--- src/rtl/audio_timing_pkg.sv ---
// Shared audio timing constants and slot FSM state encoding
// for the voice slot scheduler.
package audio_timing_pkg;

  typedef enum logic [1:0] {
    IDLE  = 2'd0,
    ISSUE = 2'd1,
    GAP   = 2'd2,
    DONE  = 2'd3
  } slot_state_e;

  localparam int SYS_CLK_HZ   = 32_000_000;
  localparam int CLK_DIV_48K  = 667;
  localparam int CLK_DIV_44K1 = 726;
  localparam int N_VOICES     = 37;

endpackage

--- src/rtl/voice_slot_scheduler_if.sv ---
// Slot strobe handshake between the scheduler (master)
// and the voice engine (slave).
interface voice_slot_scheduler_if
  import audio_timing_pkg::*;
#(
  parameter int N_SLOTS = N_VOICES,
  parameter int SLOT_W  =
    (N_SLOTS > 1) ? $clog2(N_SLOTS) : 1
);

  logic               slot_valid;
  logic               slot_ready;
  logic [SLOT_W-1:0]  slot_idx;
  logic [N_SLOTS-1:0] events;

  modport master (
    output slot_valid,
    output slot_idx,
    output events,
    input  slot_ready
  );

  modport slave (
    input  slot_valid,
    input  slot_idx,
    input  events,
    output slot_ready
  );

endinterface

--- src/rtl/voice_slot_scheduler_frame_counter.sv ---
// Frame cycle counter: period reload at wrap, wrap strobe
// and frame_start decode.
module frame_counter #(
  parameter int PERIOD_W = 10,
  parameter int CLK_DIV  = 667
) (
  input  logic                clk,
  input  logic                rst,
  input  logic                en,
  input  logic [PERIOD_W-1:0] period,
  output logic                wrap,
  output logic                frame_start
);

  logic                run;
  logic [PERIOD_W-1:0] cnt;
  logic [PERIOD_W-1:0] period_q;
  logic [PERIOD_W-1:0] next_q;

  // zero would never wrap; fall back to the default
  assign next_q = (period == '0) ?
    PERIOD_W'(CLK_DIV) : period;

  assign wrap =
    run && (cnt == period_q - PERIOD_W'(1));
  assign frame_start = run && (cnt == '0);

  always_ff @(posedge clk or posedge rst) begin
    if (rst) begin
      run      <= 1'b0;
      cnt      <= '0;
      period_q <= PERIOD_W'(CLK_DIV);
    end else if (!en) begin
      run <= 1'b0;
      cnt <= '0;
    end else if (!run) begin
      run <= 1'b1;
      cnt <= '0;
    end else if (wrap) begin
      cnt      <= '0;
      period_q <= next_q;
    end else begin
      cnt <= cnt + PERIOD_W'(1);
    end
  end

endmodule

--- src/rtl/voice_slot_scheduler.sv ---
// Per-frame voice slot strobe generator with valid/ready.
// VOICE_SLOT_PERIOD_PROG_EN adds the runtime period_i port.
module voice_slot_scheduler
  import audio_timing_pkg::*;
#(
  parameter int N_SLOTS     = N_VOICES,
  parameter int SLOT_W      =
    (N_SLOTS > 1) ? $clog2(N_SLOTS) : 1,
  parameter int PERIOD_W    = 10,
  parameter int CLK_DIV     = CLK_DIV_48K,
  parameter int SLOT_STRIDE = 1
) (
  input  logic                clk,
  input  logic                rst,
  input  logic                en,
`ifdef VOICE_SLOT_PERIOD_PROG_EN
  input  logic [PERIOD_W-1:0] period_i,
`endif
  input  logic                overrun_clr,
  output logic                frame_start,
  output logic                overrun,
  voice_slot_scheduler_if.master slot
);

  localparam logic [1:0] S_IDLE  = 2'(IDLE);
  localparam logic [1:0] S_ISSUE = 2'(ISSUE);
  localparam logic [1:0] S_GAP   = 2'(GAP);
  localparam logic [1:0] S_DONE  = 2'(DONE);

  localparam int GAP_W =
    (SLOT_STRIDE > 1) ? $clog2(SLOT_STRIDE) : 1;
  localparam logic [SLOT_W-1:0] LAST =
    SLOT_W'(N_SLOTS - 1);

  logic [1:0]          state;
  logic [SLOT_W-1:0]   idx;
  logic [GAP_W-1:0]    gap;
  logic [PERIOD_W-1:0] reload;
  logic                wrap;
  logic                valid;
  logic                xfer;
  logic                complete;

`ifdef VOICE_SLOT_PERIOD_PROG_EN
  assign reload = period_i;
`else
  assign reload = PERIOD_W'(CLK_DIV);
`endif

  frame_counter #(
    .PERIOD_W (PERIOD_W),
    .CLK_DIV  (CLK_DIV)
  ) u_fc (
    .clk         (clk),
    .rst         (rst),
    .en          (en),
    .period      (reload),
    .wrap        (wrap),
    .frame_start (frame_start)
  );

  assign valid = (state == S_ISSUE);
  assign xfer  = valid && slot.slot_ready;
  // a last-slot transfer on the wrap cycle still completes
  assign complete = (state == S_DONE) ||
    (xfer && (idx == LAST));

  assign slot.slot_valid = valid;
  assign slot.slot_idx   = idx;
  assign slot.events     = valid ?
    (N_SLOTS'(1) << idx) : '0;

  always_ff @(posedge clk or posedge rst) begin
    if (rst) begin
      state <= S_IDLE;
      idx   <= '0;
      gap   <= '0;
    end else if (!en) begin
      state <= S_IDLE;
      idx   <= '0;
    end else if (state == S_IDLE || wrap) begin
      state <= S_ISSUE;
      idx   <= '0;
    end else begin
      case (state)
        S_ISSUE: begin
          if (slot.slot_ready) begin
            if (idx == LAST) begin
              state <= S_DONE;
              idx   <= '0;
            end else begin
              idx <= idx + SLOT_W'(1);
              if (SLOT_STRIDE > 1) begin
                state <= S_GAP;
                gap   <= GAP_W'(SLOT_STRIDE - 1);
              end
            end
          end
        end
        S_GAP: begin
          if (gap == GAP_W'(1)) state <= S_ISSUE;
          else gap <= gap - GAP_W'(1);
        end
        default: state <= state;
      endcase
    end
  end

  always_ff @(posedge clk or posedge rst) begin
    if (rst) begin
      overrun <= 1'b0;
    end else if (en && wrap && !complete) begin
      overrun <= 1'b1;
    end else if (overrun_clr) begin
      overrun <= 1'b0;
    end
  end

endmodule

--- src/flat_wrapper.sv ---
// flat-port wrapper written by rule: the top's interface ports become plain ports
module voice_slot_scheduler_flat import audio_timing_pkg::*;
#(
  parameter int N_SLOTS     = N_VOICES,
  parameter int SLOT_W      =
    (N_SLOTS > 1) ? $clog2(N_SLOTS) : 1,
  parameter int PERIOD_W    = 10,
  parameter int CLK_DIV     = CLK_DIV_48K,
  parameter int SLOT_STRIDE = 1
)
  (clk, rst, en, overrun_clr, frame_start, overrun, slot_slot_valid, slot_slot_idx, slot_events, slot_slot_ready);
  voice_slot_scheduler_if #(.N_SLOTS(N_SLOTS), .SLOT_W(SLOT_W)) slot_i ();
  input  logic clk;
  input  logic rst;
  input  logic en;
  input  logic overrun_clr;
  output logic frame_start;
  output logic overrun;
  output wire logic [$bits(slot_i.slot_valid)-1:0] slot_slot_valid;
  output wire logic [$bits(slot_i.slot_idx)-1:0] slot_slot_idx;
  output wire logic [$bits(slot_i.events)-1:0] slot_events;
  input wire logic [$bits(slot_i.slot_ready)-1:0] slot_slot_ready;
  assign slot_slot_valid = slot_i.slot_valid;
  assign slot_slot_idx = slot_i.slot_idx;
  assign slot_events = slot_i.events;
  assign slot_i.slot_ready = slot_slot_ready;
  voice_slot_scheduler #(.N_SLOTS(N_SLOTS), .SLOT_W(SLOT_W), .PERIOD_W(PERIOD_W), .CLK_DIV(CLK_DIV), .SLOT_STRIDE(SLOT_STRIDE)) u_core (.clk(clk), .rst(rst), .en(en), .overrun_clr(overrun_clr), .frame_start(frame_start), .overrun(overrun), .slot(slot_i));
endmodule
--- config.mk ---
export PLATFORM = asap7
export DESIGN_NAME = voice_slot_scheduler_flat
export DESIGN_NICKNAME = d
export VERILOG_FILES = /design/src/rtl/audio_timing_pkg.sv /design/src/rtl/voice_slot_scheduler_if.sv /design/src/rtl/voice_slot_scheduler_frame_counter.sv /design/src/rtl/voice_slot_scheduler.sv /design/src/flat_wrapper.sv
export SDC_FILE = /design/constraint.sdc
export NUM_CORES = 1
export LEC_CHECK = 0
export ABC_AREA = 1
export BUFFER_PORTS_ARGS = -buffer_cell BUFx2_ASAP7_75t_R
export CORE_MARGIN = 1.5
export CORE_UTILIZATION = 49
export CORNER = BC
export DETAILED_ROUTE_END_ITERATION = 10
export PLACE_DENSITY_LB_ADDON = 0.2
export SLEW_MARGIN = 20
export SYNTH_ARGS = -nofsm -noshare
export SYNTH_HDL_FRONTEND = slang
export SYNTH_SLANG_ARGS = --single-unit
--- constraint.sdc ---
# times in ps, capacitances in fF
create_clock -name clk -period 200 [get_ports clk]
set_clock_uncertainty 15 [all_clocks]
set_input_delay 0 -clock clk [delete_from_list [all_inputs] [get_ports clk]]
set_output_delay 0 -clock clk [all_outputs]
set_load 1 [all_outputs]
==> results of run 1 <==
==> through the flow <==
step           TNS, ps  total power [mW]  setup slack [ps]  std cells
2_1_floorplan   -127.5            0.1755            -17.20        219
3_3_place_gp    -36.03            0.2019            -4.372        346
3_5_place_dp    -66.74            0.2031            -6.375        346
4_1_cts         -177.1            0.3034            -8.592        377
5_1_grt         -523.0            0.3269            -18.74        378
6_report        -270.3            0.3168            -12.27        378
==> metal layers <==
layer  vias up  track usage [%]  part of all wire [%]
M7           -                0                     0
M2        1331            17.48                    34
M3         179            15.18                    53
M6           0                0                     0
M5           0            1.043                   2.8
M1         917                -                     -
M4          24            1.773                    10
==> placed cells by master (no fill, tap or decap) <==
| cell type | count |
|---|---|
| TIEHIx1 | 21 |
| AND5x2 | 18 |
| AND2x4 | 1 |
| NOR2x1 | 17 |
| AOI21x1 | 6 |
| OR4x1 | 1 |
| DFFASRHQNx1 | 21 |
| BUFx2 | 32 |
| NOR2x2 | 2 |
| AND4x1 | 12 |
| AND4x2 | 1 |
| OAI22x1 | 1 |
| AND3x4 | 2 |
| INVx4 | 1 |
| BUFx6f | 8 |
| AND3x1 | 12 |
| INVx3 | 3 |
| OAI21x1 | 2 |
| AOI22x1 | 1 |
| INVx2 | 4 |
| XOR2x2 | 4 |
| INVx1 | 23 |
| AND2x2 | 5 |
| NAND2x1 | 23 |
| AND5x1 | 1 |
| NOR3x1 | 2 |
| NAND2x2 | 11 |
| NAND3x1 | 4 |
| NAND3x2 | 1 |
| AO21x1 | 9 |
| BUFx3 | 79 |
==> flip-flops by register name, summed over array words and instances, names as in the netlist <==
signal	flops
u_core.u_fc.cnt	10
u_core.slot.slot_idx	6
u_core.state	2
u_core.gap	1
u_core.overrun	1
u_core.u_fc.run	1
==> critical path: cells and delay by family (launching register included) <==
family,cells,cell delay [ps]
AOI/OAI and AO/OA,2,32
buffers and inverters,2,23
and+or+nand+nor,6,70
DFF,1,54
==> where the power goes <==
group / total [mW] / leakage, nW / switching (mW) / internal [mW]
clock network: 0.0792 / 0.196 / 0.0553 / 0.0240
logic: 0.132 / 22.8 / 0.0794 / 0.0521
registers: 0.106 / 2.19 / 0.00452 / 0.101
==> cells by family after synthesis <==
logic type	after synthesis	share of synthesized area, %
and+or+nand+nor	113	47.46
AOI/OAI and AO/OA	19	8.239
buffers and inverters	41	8.896
DFF	21	32.60
xor gates and xnor gates	4	2.627
other	1	0.1791
==> timing repair <==
action	CTS	global route
endpoints found under the hold margin	30	0
pin swaps	16	18
endpoints found under the setup margin	51	54
gates resized for setup	49	37
gates cloned	2	0
setup buffers	9	1
hold buffers	16	0
==> worst paths after layout <==
| path | from | endpoint | slack [ps] | depth (start not counted) |
|---|---|---|---|---|
| hold reg to reg | u_core.overrun | u_core.overrun | 27 | 1 |
| setup reg to reg | u_core.u_fc.cnt[3] | u_core.slot.slot_idx[0] | -12 | 10 |
| min in group clk | en | u_core.u_fc.run | 8 | 6 |
| max in group asynchronous | rst | u_core.slot.slot_idx[0] | 140 | 4 |
| setup / recovery | u_core.u_fc.cnt[3] | u_core.slot.slot_idx[0] | -12 | 10 |
| hold / removal | rst | u_core.u_fc.cnt[0] | 2 | 4 |
==> final cells by class <==
cell class                 instances  area, µm²
tap                               50      1.458
multi-input combinational        136      18.15
clock inverter                     1    0.08748
tie                               21     0.9185
fill                             198      6.940
clock buffer                       3     0.2187
inverter                          30      1.458
timing repair buffer             116      10.19
sequential                        21      7.961
==> run_summary.xml, run 1 <==
<?xml version="1.0" encoding="UTF-8"?>
<metrics>
  <group name="timing">
    <metric name="fin_worst_hold_slack" unit="ps">2.229</metric>
    <metric name="timing_worst_slew_pin_value" unit="ps">140.7</metric>
    <metric name="period_share" unit="%">106.1</metric>
    <metric name="timing_hold_violations_final" unit="">0</metric>
    <metric name="final_max_slew_viol_count" unit="">0</metric>
    <metric name="final_setup_violations" unit="">42</metric>
    <metric name="final.min_clock_period" unit="ps">212.3</metric>
    <metric name="fin_ws" unit="ps">-12.27</metric>
    <metric name="slew_headroom" unit="%">56.02</metric>
    <metric name="rsz_0062_raised_after_global_routing" unit="">yes</metric>
    <metric name="max_freq" unit="MHz">4711</metric>
  </group>
  <group name="detailed_routing">
    <metric name="wire_per_inst" unit="µm">1.989</metric>
    <metric name="routed_vias_inst" unit="">6.484</metric>
    <metric name="num_vias" unit="">2451</metric>
    <metric name="drt-total-wl" unit="µm">752</metric>
    <metric name="dr.pass1.iters" unit="">4</metric>
    <metric name="m4_wirelength" unit="µm">78</metric>
    <metric name="drtIter0Drc" unit="">32</metric>
    <metric name="sum_of_m3_wire_segment_lengths_after_detailed_routing" unit="µm">397</metric>
    <metric name="detailed_route_drc_error_count" unit="">0</metric>
    <metric name="antenna_violating_nets_post_route" unit="">0</metric>
    <metric name="post_route_m2_wirelength" unit="µm">256</metric>
  </group>
  <group name="worst_setup_path">
    <metric name="crit_path_top_delay_cell" unit="">DFFASRHQNx1</metric>
    <metric name="timing.critical_path.fanout_max" unit="">7</metric>
    <metric name="path_cells" unit="">NOR2x2, NAND2x2, NOR2x1, AOI21x1, NAND2x2, INVx3, AOI21x1, BUFx6f, NAND2x1, NAND2x1</metric>
    <metric name="worst-endpoint-arrival" unit="ps">220</metric>
    <metric name="worst_ep_required_time" unit="ps">208</metric>
    <metric name="startpoint_type" unit="">flip-flop</metric>
    <metric name="critPathKind" unit="">reg2reg</metric>
    <metric name="crit_path_max_incr_delay" unit="ps">54</metric>
    <metric name="worstSetupEndpointType" unit="">flip-flop</metric>
  </group>
  <group name="cts">
    <metric name="cts.clk_slew.worst_paths" unit="ps">31</metric>
    <metric name="clk_root_buffer_cell" unit="">BUFx2</metric>
    <metric name="insertion_delay" unit="ps">37</metric>
    <metric name="tritoncts" unit="">built</metric>
    <metric name="htree_num_levels" unit="">1</metric>
    <metric name="clock-sinks" unit="">21</metric>
    <metric name="ctsLongestPathBuffers" unit="">2</metric>
    <metric name="cts-buffers-inserted" unit="">3</metric>
  </group>
  <group name="hold_path">
    <metric name="hold_class" unit="">in2async</metric>
  </group>
  <group name="power">
    <metric name="power-per-cell-area" unit="nW/µm²">7833</metric>
    <metric name="max-vdd-ir-drop" unit="V">0.002927</metric>
    <metric name="p_leak" unit="nW">25.14</metric>
  </group>
  <group name="finish">
    <metric name="postLayoutCoreUtil" unit="%">85.35</metric>
    <metric name="fin_nets" unit="">334</metric>
    <metric name="syn_to_final_growth" unit="%">65.61</metric>
    <metric name="n_antenna_cell" unit="">0</metric>
    <metric name="drive_gt1_share" unit="%">52.44</metric>
    <metric name="design_area" unit="µm²">40.44</metric>
  </group>
  <group name="place">
    <metric name="finalWeightedCongestion" unit="">0.5122</metric>
    <metric name="io_buffers" unit="">50</metric>
    <metric name="placedInstanceArea" unit="µm²">33.01</metric>
    <metric name="hpwl" unit="µm">457.8</metric>
  </group>
  <group name="yosys">
    <metric name="netlist_top_cells_count" unit="">NAND2x1, INVx1, DFFASRHQNx1, AND5x1, NOR2x1</metric>
    <metric name="syn_area" unit="µm²">24.42</metric>
    <metric name="ys.flop_type" unit="">DFFASRHQNx1</metric>
    <metric name="async_reset_ff_share" unit="%">100.0</metric>
    <metric name="yosysTopAreaCell" unit="">DFFASRHQNx1</metric>
    <metric name="yosys.area.top_type_share" unit="%">32.60</metric>
    <metric name="sequential_cell_area_fraction_in_the_yosys_report" unit="%">32.60</metric>
    <metric name="ys_ff_latch" unit="">21</metric>
    <metric name="yosysWarnings" unit="">1</metric>
    <metric name="yosys-top-cells-area" unit="">DFFASRHQNx1, NAND2x1, AND5x1</metric>
    <metric name="synth.distinct_cells" unit="">25</metric>
    <metric name="postSynthAreaPerCell" unit="µm²">0.1227</metric>
    <metric name="yosysMostFrequentCell" unit="">NAND2x1</metric>
    <metric name="syn-instance-count" unit="">199</metric>
  </group>
  <group name="floorplan">
    <metric name="die_footprint" unit="µm²">101.2</metric>
    <metric name="placementRows" unit="">25</metric>
    <metric name="chipWidth" unit="µm">10.06</metric>
    <metric name="chip_height" unit="µm">10.06</metric>
    <metric name="area_of_the_core_region" unit="µm²">47.39</metric>
    <metric name="top_level_ports" unit="">51</metric>
    <metric name="start_util" unit="%">51.54</metric>
  </group>
  <group name="grt">
    <metric name="gr-total-overflow" unit="">0</metric>
    <metric name="globalRouteTotalUtil" unit="%">7.369</metric>
    <metric name="grt_max_degree" unit="">22</metric>
    <metric name="first_pass_grt_wire_length" unit="µm">976</metric>
    <metric name="number_of_global_route_vias_before_repair" unit="">2097</metric>
  </group>
  <group name="outcome">
    <metric name="run_status" unit="">finished, violations left</metric>
    <metric name="violations" unit="">negative setup slack</metric>
  </group>
  <group name="run">
    <metric name="maxCapViolations" unit="">0</metric>
  </group>
</metrics>
No activity file was read; power rests on OpenSTA's default activity.
==> run 2, diff against run 1 <==
--- a/config.mk
+++ b/config.mk
@@ -7,10 +7,11 @@
 export LEC_CHECK = 0
 export ABC_AREA = 1
 export BUFFER_PORTS_ARGS = -buffer_cell BUFx2_ASAP7_75t_R
-export CORE_MARGIN = 1.5
+export CORE_MARGIN = 1.2
 export CORE_UTILIZATION = 49
 export CORNER = BC
 export DETAILED_ROUTE_END_ITERATION = 10
+export GPL_TIMING_DRIVEN = 0
 export PLACE_DENSITY_LB_ADDON = 0.2
 export SLEW_MARGIN = 20
 export SYNTH_ARGS = -nofsm -noshare
==> run_summary.xml, run 2 (synthesis gave the netlist of run 1 again) <==
<?xml version="1.0" encoding="UTF-8"?>
<metrics>
  <group name="floorplan">
    <metric name="chipWidth" unit="µm">9.459</metric>
    <metric name="chip_height" unit="µm">9.459</metric>
    <metric name="start_util" unit="%">51.94</metric>
    <metric name="placementRows" unit="">25</metric>
    <metric name="top_level_ports" unit="">51</metric>
    <metric name="area_of_the_core_region" unit="µm²">47.02</metric>
    <metric name="die_footprint" unit="µm²">89.47</metric>
  </group>
  <group name="finish">
    <metric name="multiInputGateArea" unit="µm²">17.18</metric>
    <metric name="design_area" unit="µm²">39.47</metric>
    <metric name="n_antenna_cell" unit="">0</metric>
    <metric name="largest_reg_flops" unit="">10</metric>
    <metric name="fillers" unit="">188</metric>
    <metric name="fin_nets" unit="">337</metric>
    <metric name="drive_gt1_share" unit="%">50.15</metric>
    <metric name="syn_to_final_growth" unit="%">61.61</metric>
    <metric name="final_common_cell" unit="">BUFx3</metric>
    <metric name="top_register" unit="">u_core.u_fc.cnt</metric>
    <metric name="layout_common_cells" unit="">BUFx3, BUFx2, NAND2x1</metric>
    <metric name="final-seq-area" unit="µm²">7.961</metric>
    <metric name="final_cell_count_no_fill" unit="">381</metric>
  </group>
  <group name="cts">
    <metric name="clock-sinks" unit="">21</metric>
    <metric name="tritoncts" unit="">built</metric>
    <metric name="htree_num_levels" unit="">1</metric>
    <metric name="insertion_delay" unit="ps">37</metric>
    <metric name="ctsLongestPathBuffers" unit="">2</metric>
    <metric name="clk_root_buffer_cell" unit="">BUFx2</metric>
    <metric name="cts.clk_slew.worst_paths" unit="ps">31</metric>
    <metric name="cts-buffers-inserted" unit="">3</metric>
  </group>
  <group name="place">
    <metric name="io_buffers" unit="">50</metric>
    <metric name="placedInstanceArea" unit="µm²">30.43</metric>
    <metric name="placed_cells_incl_taps" unit="">319</metric>
    <metric name="finalWeightedCongestion" unit="">0.5358</metric>
    <metric name="hpwl" unit="µm">405.9</metric>
  </group>
  <group name="power">
    <metric name="internal_power" unit="mW">0.1763</metric>
    <metric name="netSwitchingFraction" unit="%">43.50</metric>
    <metric name="p_leak" unit="nW">24.56</metric>
    <metric name="combinational_power_share" unit="%">40.2</metric>
    <metric name="power-per-cell-area" unit="nW/µm²">7909</metric>
    <metric name="power.share.sequential" unit="%">34.5</metric>
    <metric name="power.total" unit="mW">0.3122</metric>
    <metric name="switching_power" unit="mW">0.1358</metric>
    <metric name="max-vdd-ir-drop" unit="V">0.003208</metric>
    <metric name="pwr-share-clk" unit="%">25.3</metric>
  </group>
  <group name="worst_setup_path">
    <metric name="cell_repeated_most_along_the_worst_path" unit="">NAND2x2</metric>
    <metric name="crit_path_top_delay_cell" unit="">DFFASRHQNx1</metric>
    <metric name="cp_num_buf_inv" unit="">1</metric>
    <metric name="worst_path_dominant_cell_family" unit="">simple AND/OR/NAND/NOR gates</metric>
    <metric name="register_to_register_setup_slack" unit="ps">-15</metric>
    <metric name="startpoint_type" unit="">flip-flop</metric>
    <metric name="crit_path_max_incr_delay" unit="ps">54</metric>
    <metric name="rr_endpoint" unit="">u_core.slot.slot_idx[4]</metric>
    <metric name="r2r_worst_path_depth" unit="">9</metric>
    <metric name="path_cells" unit="">NOR2x2, NAND2x2, NOR2x1, AOI21x1, BUFx6f, NAND2x2, NOR2x1, NAND2x2, NAND2x1</metric>
    <metric name="worstSetupEndpointType" unit="">flip-flop</metric>
    <metric name="critPathKind" unit="">reg2reg</metric>
    <metric name="timing.rr.start" unit="">u_core.u_fc.cnt[3]</metric>
    <metric name="worst_ep_required_time" unit="ps">208</metric>
    <metric name="worst-endpoint-arrival" unit="ps">224</metric>
    <metric name="timing.critical_path.fanout_max" unit="">7</metric>
  </group>
  <group name="detailed_routing">
    <metric name="num_vias" unit="">2424</metric>
    <metric name="antenna_violating_nets_post_route" unit="">0</metric>
    <metric name="dr.pass1.iters" unit="">4</metric>
    <metric name="routed_vias_inst" unit="">6.362</metric>
    <metric name="drt-total-wl" unit="µm">704</metric>
    <metric name="detailed_route_drc_error_count" unit="">0</metric>
    <metric name="drtIter0Drc" unit="">11</metric>
    <metric name="wire_per_inst" unit="µm">1.848</metric>
  </group>
  <group name="timing">
    <metric name="period_share" unit="%">107.7</metric>
    <metric name="max_freq" unit="MHz">4641</metric>
    <metric name="rsz_0062_raised_after_global_routing" unit="">yes</metric>
    <metric name="timing_worst_slew_pin_value" unit="ps">116.2</metric>
    <metric name="fin_ws" unit="ps">-15.45</metric>
    <metric name="final_setup_violations" unit="">50</metric>
    <metric name="final_max_slew_viol_count" unit="">0</metric>
    <metric name="final.min_clock_period" unit="ps">215.5</metric>
    <metric name="timing_hold_violations_final" unit="">0</metric>
    <metric name="slew_headroom" unit="%">63.69</metric>
  </group>
  <group name="grt">
    <metric name="grt_max_degree" unit="">19</metric>
    <metric name="globalRouteTotalUtil" unit="%">8.755</metric>
    <metric name="number_of_global_route_vias_before_repair" unit="">2147</metric>
    <metric name="gr-total-overflow" unit="">0</metric>
    <metric name="first_pass_grt_wire_length" unit="µm">1019</metric>
  </group>
  <group name="outcome">
    <metric name="run_status" unit="">finished, violations left</metric>
    <metric name="violations" unit="">negative setup slack</metric>
  </group>
  <group name="hold_path">
    <metric name="hold_path_depth" unit="">6</metric>
    <metric name="hold_path_startpoint" unit="">en</metric>
    <metric name="hold-path-endpoint" unit="">u_core.u_fc.run</metric>
    <metric name="hold_class" unit="">in2reg</metric>
  </group>
  <group name="run">
    <metric name="maxCapViolations" unit="">0</metric>
  </group>
</metrics>
run 2: cell count changes in the layout (fill, tap and decap cells not counted), sizes merged:
cell  change
BUF       +3
run 2: power by group through the flow:
stage	registers [mW]	logic [mW]	clock network [mW]
2_1_floorplan	0.111	0.0644	0
3_3_place_gp	0.112	0.0787	0
3_5_place_dp	0.112	0.0794	0
4_1_cts	0.108	0.110	0.0789
5_1_grt	0.108	0.130	0.0833
6_report	0.108	0.126	0.0790
run 2: through the flow:
stage / hold WS, ps / setup slack [ps] / util, % / TNS (ps)
2_1_floorplan: -24.97 / -17.20 / - / -127.5
3_3_place_gp: -11.34 / -31.88 / 64.71 / -387.6
3_5_place_dp: -10.81 / -33.99 / 64.71 / -426.5
4_1_cts: 4.698 / -10.55 / 78.17 / -362.7
5_1_grt: 3.543 / -20.91 / 83.94 / -791.7
6_report: 4.619 / -15.45 / 83.94 / -451.8
run 2: final cells by class:
class | instances | area share, %
flip-flops and latches | 21 | 20.17
clock buffers | 3 | 0.5541
well taps | 50 | 3.694
inverters | 30 | 3.620
tie cells | 21 | 2.327
multi-input cells | 136 | 43.52
repair buffers | 108 | 23.46
clock inverters | 1 | 0.2216
plain buffers | 11 | 2.438
run 2: repair_timing:
action,4_1_cts,5_1_grt
setup buffers,24,14
resized for setup,54,16
pin swaps,13,22
gates cloned,2,0
hold endpoints to repair,31,0
setup endpoints to repair,54,54
hold buffers,18,0
run 2: how the worst max path moves through the flow:
stage	slack, ps	startpoint	to	cells after the start
6_report	-15	u_core.u_fc.cnt[3]	u_core.slot.slot_idx[4]	9
5_1_grt	-21	u_core.u_fc.cnt[3]	u_core.slot.slot_idx[1]	9
4_1_cts	-11	u_core.u_fc.cnt[3]	u_core.slot.slot_idx[4]	10
3_5_place_dp	-34	u_core.u_fc.cnt[3]	u_core.slot.slot_idx[4]	9
3_3_place_gp	-32	u_core.u_fc.cnt[3]	u_core.slot.slot_idx[4]	9
2_1_floorplan	-17	u_core.u_fc.cnt[3]	u_core.slot.slot_idx[0]	9
run 2: metal layers:
layer | routed length (µm) | global-route usage, %
M2 | 248 | 20.04
M3 | 356 | 18.19
M4 | 81 | 2.483
M5 | 17 | 1.483
M6 | 0 | 0
M7 | 0 | 0
run 2: worst register-to-register path, delay by kind of cell (launching register included):
family / cells / stage delay, ps
AND/OR/NAND/NOR: 7 / 82
flip-flops: 1 / 54
AO/OA/AOI/OAI: 1 / 30
buffers and inverters: 1 / 21
==> run 3, diff against run 2 <==
--- a/config.mk
+++ b/config.mk
@@ -7,8 +7,10 @@
 export LEC_CHECK = 0
 export ABC_AREA = 1
 export BUFFER_PORTS_ARGS = -buffer_cell BUFx2_ASAP7_75t_R
+export CELL_PAD_IN_SITES_DETAIL_PLACEMENT = 0
+export CELL_PAD_IN_SITES_GLOBAL_PLACEMENT = 1
 export CORE_MARGIN = 1.2
-export CORE_UTILIZATION = 49
+export CORE_UTILIZATION = 37
 export CORNER = BC
 export DETAILED_ROUTE_END_ITERATION = 10
 export GPL_TIMING_DRIVEN = 0
==> run_summary.xml, run 3 (synthesis gave the netlist of run 1 again) <==
<?xml version="1.0" encoding="UTF-8"?>
<metrics>
  <group name="power">
    <metric name="internal_power" unit="mW">0.1766</metric>
    <metric name="pwr-share-clk" unit="%">25.9</metric>
    <metric name="switching_power" unit="mW">0.1318</metric>
    <metric name="power-per-cell-area" unit="nW/µm²">7865</metric>
    <metric name="combinational_power_share" unit="%">39.8</metric>
    <metric name="p_leak" unit="nW">24.99</metric>
    <metric name="power.total" unit="mW">0.3085</metric>
    <metric name="max-vdd-ir-drop" unit="V">0.003188</metric>
    <metric name="power.share.sequential" unit="%">34.4</metric>
    <metric name="netSwitchingFraction" unit="%">42.74</metric>
  </group>
  <group name="floorplan">
    <metric name="placementRows" unit="">29</metric>
    <metric name="chipWidth" unit="µm">10.52</metric>
    <metric name="die_footprint" unit="µm²">110.8</metric>
    <metric name="start_util" unit="%">38.77</metric>
    <metric name="area_of_the_core_region" unit="µm²">63.00</metric>
    <metric name="chip_height" unit="µm">10.52</metric>
    <metric name="top_level_ports" unit="">51</metric>
  </group>
  <group name="outcome">
    <metric name="violations" unit="">negative setup slack</metric>
    <metric name="run_status" unit="">finished, violations left</metric>
  </group>
  <group name="finish">
    <metric name="syn_to_final_growth" unit="%">60.59</metric>
    <metric name="final-seq-area" unit="µm²">7.961</metric>
    <metric name="top_register" unit="">u_core.u_fc.cnt</metric>
    <metric name="drive_gt1_share" unit="%">49.54</metric>
    <metric name="n_antenna_cell" unit="">0</metric>
    <metric name="final_cell_count_no_fill" unit="">385</metric>
    <metric name="multiInputGateArea" unit="µm²">16.52</metric>
    <metric name="final_common_cell" unit="">BUFx3</metric>
    <metric name="layout_common_cells" unit="">BUFx3, BUFx2, NAND2x1, INVx1</metric>
    <metric name="fillers" unit="">372</metric>
    <metric name="fin_nets" unit="">333</metric>
    <metric name="postLayoutCoreUtil" unit="%">62.25</metric>
    <metric name="largest_reg_flops" unit="">10</metric>
  </group>
  <group name="hold_path">
    <metric name="hold_class" unit="">in2reg</metric>
  </group>
  <group name="worst_setup_path">
    <metric name="worst_ep_required_time" unit="ps">185</metric>
    <metric name="timing.critical_path.fanout_max" unit="">8</metric>
    <metric name="worstSetupEndpointType" unit="">output pin</metric>
    <metric name="critPathKind" unit="">reg2out</metric>
    <metric name="worst-endpoint-arrival" unit="ps">205</metric>
    <metric name="crit_path_max_incr_delay" unit="ps">47</metric>
    <metric name="crit_path_top_delay_cell" unit="">DFFASRHQNx1</metric>
    <metric name="path_cells" unit="">INVx1, NOR2x1, AND3x4, BUFx6f, AND5x1, BUFx3</metric>
    <metric name="startpoint_type" unit="">flip-flop</metric>
  </group>
  <group name="timing">
    <metric name="final_setup_violations" unit="">50</metric>
    <metric name="slew_headroom" unit="%">58.55</metric>
    <metric name="final.min_clock_period" unit="ps">220.4</metric>
    <metric name="rsz_0062_raised_after_global_routing" unit="">yes</metric>
    <metric name="fin_ws" unit="ps">-20.40</metric>
    <metric name="period_share" unit="%">110.2</metric>
    <metric name="timing_hold_violations_final" unit="">0</metric>
    <metric name="timing_worst_slew_pin_value" unit="ps">132.6</metric>
    <metric name="max_freq" unit="MHz">4537</metric>
    <metric name="final_max_slew_viol_count" unit="">0</metric>
  </group>
  <group name="place">
    <metric name="finalWeightedCongestion" unit="">0.5565</metric>
    <metric name="hpwl" unit="µm">418.1</metric>
    <metric name="io_buffers" unit="">50</metric>
    <metric name="placed_cells_incl_taps" unit="">327</metric>
  </group>
  <group name="cts">
    <metric name="ctsLongestPathBuffers" unit="">2</metric>
    <metric name="cts-buffers-inserted" unit="">3</metric>
    <metric name="insertion_delay" unit="ps">37</metric>
    <metric name="htree_num_levels" unit="">1</metric>
    <metric name="cts.clk_slew.worst_paths" unit="ps">31</metric>
    <metric name="clock-sinks" unit="">21</metric>
    <metric name="clk_root_buffer_cell" unit="">BUFx2</metric>
    <metric name="tritoncts" unit="">built</metric>
  </group>
  <group name="detailed_routing">
    <metric name="antenna_violating_nets_post_route" unit="">0</metric>
    <metric name="num_vias" unit="">2258</metric>
    <metric name="wire_per_inst" unit="µm">1.551</metric>
    <metric name="drt-total-wl" unit="µm">597</metric>
    <metric name="drtIter0Drc" unit="">48</metric>
    <metric name="dr.pass1.iters" unit="">3</metric>
    <metric name="detailed_route_drc_error_count" unit="">0</metric>
    <metric name="routed_vias_inst" unit="">5.865</metric>
  </group>
  <group name="run">
    <metric name="maxCapViolations" unit="">0</metric>
  </group>
  <group name="grt">
    <metric name="grt_max_degree" unit="">22</metric>
    <metric name="globalRouteTotalUtil" unit="%">6.441</metric>
    <metric name="number_of_global_route_vias_before_repair" unit="">2055</metric>
    <metric name="first_pass_grt_wire_length" unit="µm">935</metric>
    <metric name="gr-total-overflow" unit="">0</metric>
  </group>
</metrics>
[run 3: power groups by stage]
stage | sequential (mW) | combinational, mW | clock, mW
2_1_floorplan | 0.111 | 0.0644 | 0
3_3_place_gp | 0.112 | 0.0801 | 0
3_5_place_dp | 0.112 | 0.0803 | 0
4_1_cts | 0.107 | 0.111 | 0.0821
5_1_grt | 0.106 | 0.128 | 0.0861
6_report | 0.106 | 0.123 | 0.0797
[run 3: area by class of cell]
type	count	share of cell area, %
buffer	11	2.565
inverter	30	3.680
clock buffer	3	0.5576
multi-input combinational	136	42.12
timing repair buffer	104	23.90
clock inverter	1	0.2230
sequential	21	20.30
tie	21	2.342
tap	58	4.312
[run 3: worst max-delay path: cells and delay by family, from the launching register on]
kind	cells	cell delay, ps
flops	1	47
simple gates	3	77
buf+inv	3	42
[run 3: per-stage QoR]
stage | hold slack, ps | instance area (µm²) | TNS [ps] | setup slack (ps)
finish | 0.5280 | 39.22 | -614.0 | -20.40
global route | 0.7596 | 39.22 | -977.4 | -28.47
CTS | 0.6943 | 37.06 | -577.5 | -23.53
detailed placement | -10.93 | 30.66 | -437.3 | -34.31
global placement | -11.23 | 30.66 | -426.0 | -33.74
floorplan | -24.97 | 25.33 | -127.5 | -17.20
[run 3: per-layer routing]
metal | up-vias | wire, µm | global-route usage (%)
M2 | 1220 | 243 | 14.45
M4 | 25 | 50 | 2.119
M5 | 0 | 15 | 1.516
M7 | - | 0 | 0
M3 | 97 | 288 | 13.09
M6 | 0 | 0 | 0
M1 | 916 | - | -
[run 3: worst paths after layout]
kind / slack [ps] / start / end / cells past startpoint
min in group asynchronous: 10 / rst / u_core.u_fc.run / 5
worst min-delay path: 0.5 / slot_slot_ready / u_core.overrun / 6
max in group asynchronous: 104 / rst / u_core.u_fc.cnt[8] / 6
worst max-delay path: -20 / u_core.state[1] / slot_events[29] / 6
worst max register to register: -20 / u_core.u_fc.cnt[3] / u_core.slot.slot_idx[1] / 9
worst min register to register: 30 / u_core.gap / u_core.gap / 1
[run 3: what timing repair did]
action / 4_1_cts / 5_1_grt
endpoints found under the hold margin: 31 / 0
setup endpoints to repair: 54 / 54
gates resized for setup: 63 / 20
hold buffers: 16 / 0
setup buffers: 21 / 15
pin swaps: 22 / 13
gates cloned: 2 / 0
